[src/rtl/self_destruct_ctrl.sv]
`default_nettype none
// ============================================================================
//  Module      : self_destruct_ctrl
//  Description : Sequencing controller for the self-destruct countdown.
//                Arms on a 2-of-3 critical condition while in combat, runs a
//                thermometer-fill LED countdown, pauses (HOLD) when the
//                critical condition drops, aborts to SAFE, and fires when the
//                bar is full. All outputs are registered.
//                Optional feature macro: SELF_DESTRUCT_BLINK_EN (LED blinking
//                in COUNT and FIRE, driven by tick_blink).
//  Revision    : 1.0 - initial release
// ============================================================================
module self_destruct_ctrl #(
   parameter int ARM_TICKS  = 2,
   parameter int HOLD_TICKS = 3
) (
   input  logic       clk,
   input  logic       reset,
   input  logic       tick_1s,
   input  logic       tick_blink,
   input  logic       in_combat,
   input  logic       danger,
   input  logic       damaged,
   input  logic       immobilized,
   input  logic       abort,
   output logic [7:0] leds,
   output logic       fire,
   output logic [2:0] state,
   output logic       busy
);

   typedef enum logic [2:0] {
      S_IDLE   = 3'd0,
      S_ARMING = 3'd1,
      S_COUNT  = 3'd2,
      S_HOLD   = 3'd3,
      S_FIRE   = 3'd4,
      S_SAFE   = 3'd5
   } state_t;

   localparam int ARM_W  = (ARM_TICKS  > 1) ? $clog2(ARM_TICKS)  : 1;
   localparam int HOLD_W = (HOLD_TICKS > 1) ? $clog2(HOLD_TICKS) : 1;
   localparam logic [ARM_W-1:0]  ARM_LAST  = ARM_W'(ARM_TICKS - 1);
   localparam logic [HOLD_W-1:0] HOLD_LAST = HOLD_W'(HOLD_TICKS - 1);

   state_t            state_q, state_d;
   logic [7:0]        pattern_q, pattern_d;
   logic [ARM_W-1:0]  arm_cnt_q, arm_cnt_d;
   logic [HOLD_W-1:0] hold_cnt_q, hold_cnt_d;
   logic              fire_q, fire_d;
   logic [7:0]        leds_q, leds_d;
   logic              busy_q, busy_d;
   logic              phase_d;
   logic              crit;

   // Majority vote of the three hazard flags (inputs are already synchronous).
   assign crit = (danger & damaged) | (danger & immobilized) | (damaged & immobilized);

   // Next-state, countdown pattern and counters.
   always_comb begin
      state_d    = state_q;
      pattern_d  = pattern_q;
      arm_cnt_d  = arm_cnt_q;
      hold_cnt_d = hold_cnt_q;
      fire_d     = fire_q;
      case (state_q)
         S_IDLE: begin
            pattern_d = 8'h00;
            if (in_combat && crit && !abort) begin
               state_d   = S_ARMING;
               arm_cnt_d = '0;
            end
         end
         S_ARMING: begin
            if (abort) begin
               state_d   = S_SAFE;
               pattern_d = 8'h00;
            end else if (!in_combat || !crit) begin
               state_d   = S_IDLE;
            end else if (tick_1s) begin
               if (arm_cnt_q == ARM_LAST) begin
                  state_d   = S_COUNT;
                  pattern_d = 8'h01;
               end else begin
                  arm_cnt_d = arm_cnt_q + ARM_W'(1);
               end
            end
         end
         S_COUNT: begin
            if (abort || !in_combat) begin
               state_d   = S_SAFE;
               pattern_d = 8'h00;
            end else if (!crit) begin
               // Pattern freezes; a coincident tick is intentionally dropped.
               state_d    = S_HOLD;
               hold_cnt_d = '0;
            end else if (tick_1s) begin
               if (pattern_q == 8'hFF) begin
                  state_d = S_FIRE;
                  fire_d  = 1'b1;
               end else begin
                  pattern_d = {pattern_q[6:0], 1'b1};
               end
            end
         end
         S_HOLD: begin
            if (abort || !in_combat) begin
               state_d   = S_SAFE;
               pattern_d = 8'h00;
            end else if (crit) begin
               // Resume without advancing, even if a tick arrives now.
               state_d = S_COUNT;
            end else if (tick_1s) begin
               if (hold_cnt_q == HOLD_LAST) begin
                  state_d   = S_SAFE;
                  pattern_d = 8'h00;
               end else begin
                  hold_cnt_d = hold_cnt_q + HOLD_W'(1);
               end
            end
         end
         S_FIRE: begin
            fire_d    = 1'b1;
            pattern_d = 8'hFF;
         end
         S_SAFE: begin
            pattern_d = 8'h00;
            // Combat must end before the controller can re-arm.
            if (!in_combat && !abort) begin
               state_d = S_IDLE;
            end
         end
         default: begin
            state_d   = S_IDLE;
            pattern_d = 8'h00;
         end
      endcase
   end

`ifdef SELF_DESTRUCT_BLINK_EN
   logic phase_q;

   // Blink phase toggles only while counting or fired; elsewhere it is held on.
   always_comb begin
      phase_d = 1'b1;
      if (state_q == S_COUNT || state_q == S_FIRE) begin
         phase_d = tick_blink ? ~phase_q : phase_q;
      end
   end

   // Blink phase register.
   always_ff @(posedge clk or negedge reset) begin
      if (!reset) begin
         phase_q <= 1'b1;
      end else begin
         phase_q <= phase_d;
      end
   end
`else
   logic unused_tick_blink;
   assign unused_tick_blink = tick_blink;
   assign phase_d           = 1'b1;
`endif

   // Output values computed from the next state so the flops show them directly.
   always_comb begin
      leds_d = pattern_d & {8{phase_d}};
      busy_d = (state_d == S_ARMING) || (state_d == S_COUNT) || (state_d == S_HOLD);
   end

   // State and output registers with asynchronous active-low reset.
   always_ff @(posedge clk or negedge reset) begin
      if (!reset) begin
         state_q    <= S_IDLE;
         pattern_q  <= 8'h00;
         arm_cnt_q  <= '0;
         hold_cnt_q <= '0;
         fire_q     <= 1'b0;
         leds_q     <= 8'h00;
         busy_q     <= 1'b0;
      end else begin
         state_q    <= state_d;
         pattern_q  <= pattern_d;
         arm_cnt_q  <= arm_cnt_d;
         hold_cnt_q <= hold_cnt_d;
         fire_q     <= fire_d;
         leds_q     <= leds_d;
         busy_q     <= busy_d;
      end
   end

   assign leds  = leds_q;
   assign fire  = fire_q;
   assign state = state_q;
   assign busy  = busy_q;

endmodule
`default_nettype wire
[config.mk]
export PLATFORM = ihp-sg13g2
export DESIGN_NAME = self_destruct_ctrl
export DESIGN_NICKNAME = d
export VERILOG_FILES = /design/src/rtl/self_destruct_ctrl.sv
export SDC_FILE = /design/constraint.sdc
export NUM_CORES = 1
export LEC_CHECK = 0
export CORE_MARGIN = 25
export CORE_UTILIZATION = 40
export DETAILED_ROUTE_END_ITERATION = 8
export DONT_BUFFER_PORTS = 1
export PLACE_DENSITY_LB_ADDON = 0.12
export SYNTH_ARGS = -nofsm -noshare
export SYNTH_HDL_FRONTEND = slang
export SYNTH_SLANG_ARGS = --single-unit
[constraint.sdc]
create_clock -name clk -period 1.6 [get_ports clk]
set_input_delay 0 -clock clk [delete_from_list [all_inputs] [get_ports clk]]
set_output_delay 0 -clock clk [all_outputs]
set_load 0.01 [all_outputs]
==> key figures, run 1 <==
Setup path
  • Critical path class: register to register
  • CP startpoint kind: register
  • R2R depth: 6
  • Worst Path Required: 1.67 ns
  • Terminus of the critical flop-to-flop path: leds[2]
  • Reg2reg setup slack: 0.25 ns
  • CP Max Fanout: 8
  • Worst Setup End Kind: register
  • Worst r2r src: state[1]
  • WP data arrival: 1.41 ns

Drt
  • Wirelength per Cell: 29.1 µm
  • DRT iter0 DRCs: 43
  • Top routing layer in use: Metal4
  • Detailed-routing wirelength on Metal2: 1.78 mm
  • Overall routed net length: 3.35 mm
  • Router iterations before antenna repair: 4
  • # DRC: 0
  • Metal3 routed WL: 1.52 mm
  • Wire length on Metal4: 47 µm
  • Via count: 750
  • DRT antenna net count: 0
  • Via/cell ratio: 6.52

Place
  • DP Area: 1680 µm²
  • RD Place Congestion: 0.481
  • Place WS: 0.259 ns
  • PortBufs: 0
  • Post-DP HPWL: 2.43 mm

Worst hold path
  • Hold depth: 3
  • Hold wc startpoint: abort
  • Min-delay worst type: input port to register
  • Min-Delay Endpoint: state[1]

CTS
  • CTS tree: done
  • H-tree depth: 2
  • Post-CTS resize count: 0
  • Num CTS Buffers: 5
  • Root Buffer Master: buf_2
  • Clock Tree Buf Depth: 2
  • Setup Buffers After CTS: 0
  • Worst skew pair latency: 0.18 ns
  • Clock sink total: 16
  • CTS Hold Bufs: 5
  • Clock transition at path regs: 0.05 ns

GRT
  • Global-route wire length before repair: 5.34 mm
  • All-Layer GR Usage: 3.64%
  • Initial antenna violation count: 0
  • Vias in the first global route: 796
  • Pin count of the biggest net entering global routing: 17
  • Gr ovfl total: 0

Timing
  • FMAX: 742 MHz
  • Skew final: 0.00623 ns
  • Final setup viols: 0
  • Fin. max-slew vios: 0
  • Fin Hold WS: 0.0254 ns
  • Max-fanout violation count: 0
  • Final setup TNS: 0 ns
  • RSZ-0062 raised after global routing: no
  • Worst relative slew slack: 90.8%
  • Fin crit share: 84.3%
  • Hold Fails Final Rpt: 0
  • Period minus WS final: 1.35 ns
  • Worst Tran Pin Value: 0.230 ns
  • Final WS setup: 0.252 ns

Synth
  • Yosys cell types: 27
  • Compound-Gate Fraction of Synth Area: 18.7%
  • Sequential share of the synthesized area: 45.6%
  • Top cell type's share of synthesized area: 45.6%
  • Seq cells post-synth: 16
  • Synth top area cells: dfrbpq_1, mux2_1, a21o_1
  • Avg Cell Area, Syn: 16.8 µm²
  • Largest area contributor in the netlist: dfrbpq_1
  • Synth Warn #: 1
  • Post-synthesis mux area share: 8.45%
  • Post-Syn Area: 1720 µm²
  • Syn Nets: 111
  • Largest family of logic cells by synthesized area: simple AND/OR/NAND/NOR gates
  • Post-synthesis simple-gate area fraction: 21.4%
  • Xor/xnor cell area share of the yosys netlist: 0%
  • Post-Synthesis Cells: 102

Floorplanning
  • Die Width: 116 µm
  • Tap cells: 0
  • Area of the core: 3920 µm²
  • Rows: 16
  • Initial Util: 43.8%
  • DIE HEIGHT: 116 µm
  • Die area: 13300 µm²
  • Boundary pin count: 22

Cells and area
  • Post-route cell area: 1830 µm²
  • # diodes: 0
  • Commonest non-fill, non-tap cell in the layout: dfrbpq_1
  • Final #Nets: 126
  • Share of cells above drive strength 1: 6.96%
  • Commonest non-fill, non-tap cells in the layout: dfrbpq_1, a21o_1, o21ai_1, nand2_1, mux2_1
  • Area grow syn2layout: 6.23%

Pwr
  • Final Power: 1.35 mW
  • Pwr Density: 742 nW/µm²
  • Worst vdd ir: 2870 µV
  • Leak: 137 nW

Flow run
  • Maxcap violations: 0

Status
  • Status: complete, no violations
==> worst max-delay path by stage <==
stage | start | to | slack (ns) | cells after the start
final | state[1] | leds[2] | 0.25 | 6
after detailed placement | state[1] | leds[1] | 0.26 | 6
after global placement | state[1] | leds[5] | 0.25 | 6
after CTS | state[1] | leds[2] | 0.23 | 6
after global routing | state[1] | leds[2] | 0.13 | 6
after floorplan | state[1] | leds[1] | 0.43 | 7
==> per-stage QoR <==
stage          util (%)  cells
2_1_floorplan         -    102
5_1_grt            46.6    115
4_1_cts            46.2    113
3_5_place_dp       43.0    103
3_3_place_gp       43.0    103
6_report           46.6    115
==> flip-flops by register name (all words and copies together) (netlist names) <==
signal      cells
state           3
busy            1
arm_cnt_q       1
hold_cnt_q      2
fire            1
leds            8
==> where the power goes <==
group          switching (mW)  internal, mW
Sequential              0.146         0.754
Clock                  0.0821        0.0617
Combinational           0.144         0.166
Total                   0.372         0.982
==> synthesized netlist by cell type <==
cell / number
buf_2: 1
nand3b_1: 3
nor2b_1: 2
and3_1: 1
or3_1: 1
inv_1: 4
a221oi_1: 2
nor2b_2: 1
nor2_1: 4
or2_2: 1
o21ai_1: 9
a21oi_1: 7
buf_8: 2
nor4_1: 1
mux2_1: 8
a22oi_1: 3
a21o_1: 9
and2_1: 1
nand2_1: 8
inv_2: 1
or2_1: 1
nor3_1: 4
dfrbpq_1: 16
buf_4: 1
nand3_1: 4
nand2b_1: 1
nand4_1: 6
==> worst max-delay path, stage by stage, from the launching register on <==
cell	delay, ns
dfrbpq_1	0.27
nor2b_1	0.19
and3_1	0.16
a221oi_1	0.08
o21ai_1	0.10
buf_1	0.22
mux2_1	0.22
==> per-layer routing <==
metal / vias up / global-route usage [%]
Metal1: 414 / -
Metal2: 326 / 9.15
Metal3: 10 / 5.79
Metal4: 0 / 0
Metal5: - / 0
==> cells by family after synthesis <==
kind of cell	after synthesis
muxes	8
and+or+nand+nor	39
AOI/OAI and AO/OA	30
DFF	16
buffers and inverters	9
==> final cells by class <==
class,instances,area (µm²)
fill,243,2090
multi-input combinational,77,835
sequential,16,784
timing repair buffer,12,132
clock buffer,5,45.4
inverter,5,29.0
Power figures use the tool's default switching activity.
==> run 2: changes to the inputs <==
==> constraint.sdc (replaced) <==
create_clock -name clk -period 1.3 [get_ports clk]
set_input_delay 0 -clock clk [delete_from_list [all_inputs] [get_ports clk]]
set_output_delay 0 -clock clk [all_outputs]
set_load 0.01 [all_outputs]
==> run 2 against run 1 <==
Compared with the run above:
- sequential cell count is the same
- clock power grew 26%
- global-route usage shrank 0.15 points
- critical endpoint is now leds[3]
- largest cell class unchanged
- largest power group unchanged
==> key figures, run 2 (same netlist as run 1, synthesis figures left out) <==
Cells and area
  • Final #Nets: 133
  • Commonest non-fill, non-tap cells in the layout: dfrbpq_1, buf_1, a21o_1, o21ai_1
  • Area grow syn2layout: 9.08%
  • # diodes: 0
  • Share of cells above drive strength 1: 9.02%
  • Commonest non-fill, non-tap cell in the layout: dfrbpq_1
  • Largest register FFs: 8
  • Fillers: 240

Floorplanning
  • DIE HEIGHT: 116 µm
  • Die Width: 116 µm
  • Tap cells: 0
  • Boundary pin count: 22
  • Die area: 13300 µm²
  • Rows: 16
  • Area of the core: 3920 µm²
  • Initial Util: 43.8%

Timing
  • Period minus WS final: 1.20 ns
  • Skew final: 0.00371 ns
  • Worst relative slew slack: 90.4%
  • Fin crit share: 92.3%
  • Fin Hold WS: 0.00660 ns
  • Final setup viols: 0
  • Final WS setup: 0.101 ns
  • Fin. max-slew vios: 0
  • Hold Fails Final Rpt: 0
  • Worst Tran Pin Value: 0.241 ns
  • RSZ-0062 raised after global routing: no
  • Max-fanout violation count: 0
  • FMAX: 834 MHz
  • Final setup TNS: 0 ns

Worst hold path
  • Min-delay worst type: input port to register

GRT
  • Initial antenna violation count: 0
  • All-Layer GR Usage: 3.49%
  • Gr ovfl total: 0
  • Global-route wire length before repair: 5.26 mm
  • Vias in the first global route: 809
  • Pin count of the biggest net entering global routing: 17

Drt
  • Router iterations before antenna repair: 4
  • Via count: 818
  • Overall routed net length: 3.41 mm
  • Wirelength per Cell: 27.9 µm
  • # DRC: 0
  • DRT iter0 DRCs: 53
  • Via/cell ratio: 6.70
  • DRT antenna net count: 0

Status
  • Status: complete, no violations

Place
  • RD Place Congestion: 0.484
  • Post-DP HPWL: 2.49 mm
  • PortBufs: 0
  • Place WS: 0.0973 ns

CTS
  • Clock transition at path regs: 0.05 ns
  • Setup Buffers After CTS: 0
  • Worst skew pair latency: 0.18 ns
  • H-tree depth: 2
  • Root Buffer Master: buf_2
  • CTS tree: done
  • Num CTS Buffers: 5
  • Clock sink total: 16
  • Clock Tree Buf Depth: 2

Pwr
  • Leak: 134 nW
  • Pwr Density: 914 nW/µm²
  • Worst vdd ir: 6330 µV

Setup path
  • CP startpoint kind: register
  • Slowest stage delay, CP: 0.23 ns
  • WP buf/inv: 1
  • CP Max Fanout: 8
  • Crit path max-delay family: simple AND/OR/NAND/NOR gates
  • Critical path class: register to register
  • Ordered cell list for the critical path: nor2b_2, and3_1, a221oi_1, o21ai_1, buf_2, mux2_1
  • Slowest CP cell: dfrbpq_1
  • Worst Setup End Kind: register
  • WP data arrival: 1.26 ns
  • Worst Path Required: 1.36 ns

Flow run
  • Maxcap violations: 0
[run 2: tightest hold or removal path, stage by stage]
cell and delay, ns:
inv_1 0.03, a21oi_1 0.07, o21ai_1 0.06
[run 2: per-stage QoR]
stage	utilization, %	power (mW)	instances	instance area (µm²)
after floorplan	-	1.38	102	1720
after global placement	44.5	1.53	111	1740
after global routing	47.8	1.82	122	1870
after CTS	47.3	1.73	120	1850
final	47.8	1.71	122	1870
after detailed placement	44.5	1.53	111	1740
[run 2: layout make-up]
| class | count | area [µm²] | area share [%] |
|---|---|---|---|
| multi-input combinational | 77 | 838 | 44.7 |
| sequential | 16 | 784 | 41.8 |
| timing repair buffer | 19 | 178 | 9.49 |
| clock buffer | 5 | 45.4 | 2.42 |
| inverter | 5 | 29.0 | 1.55 |
[run 2: repair_timing]
item | CTS | global route
gates resized for setup | 0 | 2
setup endpoints to repair | 0 | 7
hold buffers | 4 | 0
endpoints found under the hold margin | 20 | 0
[run 2: path summary, 6_finish.rpt]
path	start	to	slack [ns]	depth (start not counted)
setup / recovery	state[1]	leds[3]	0.10	6
hold / removal	tick_1s	hold_cnt_q[0]	0.007	3
setup reg to reg	state[1]	leds[3]	0.10	6
hold reg to reg	arm_cnt_q	arm_cnt_q	0.32	2
max in group asynchronous	reset	leds[5]	0.37	3
min in group asynchronous	reset	state[2]	0.34	1
[run 2: power breakdown]
group,switching [mW],total [mW],internal (mW)
registers,0.101,1.03,0.927
clock network,0.104,0.181,0.0760
logic,0.266,0.505,0.239
total,0.471,1.71,1.24
[run 2: per-layer routing]
metal	wire length (µm)	GRT usage (%)
Metal2	1790	8.60
Metal3	1530	5.68
Metal4	88	0
Metal5	0	0
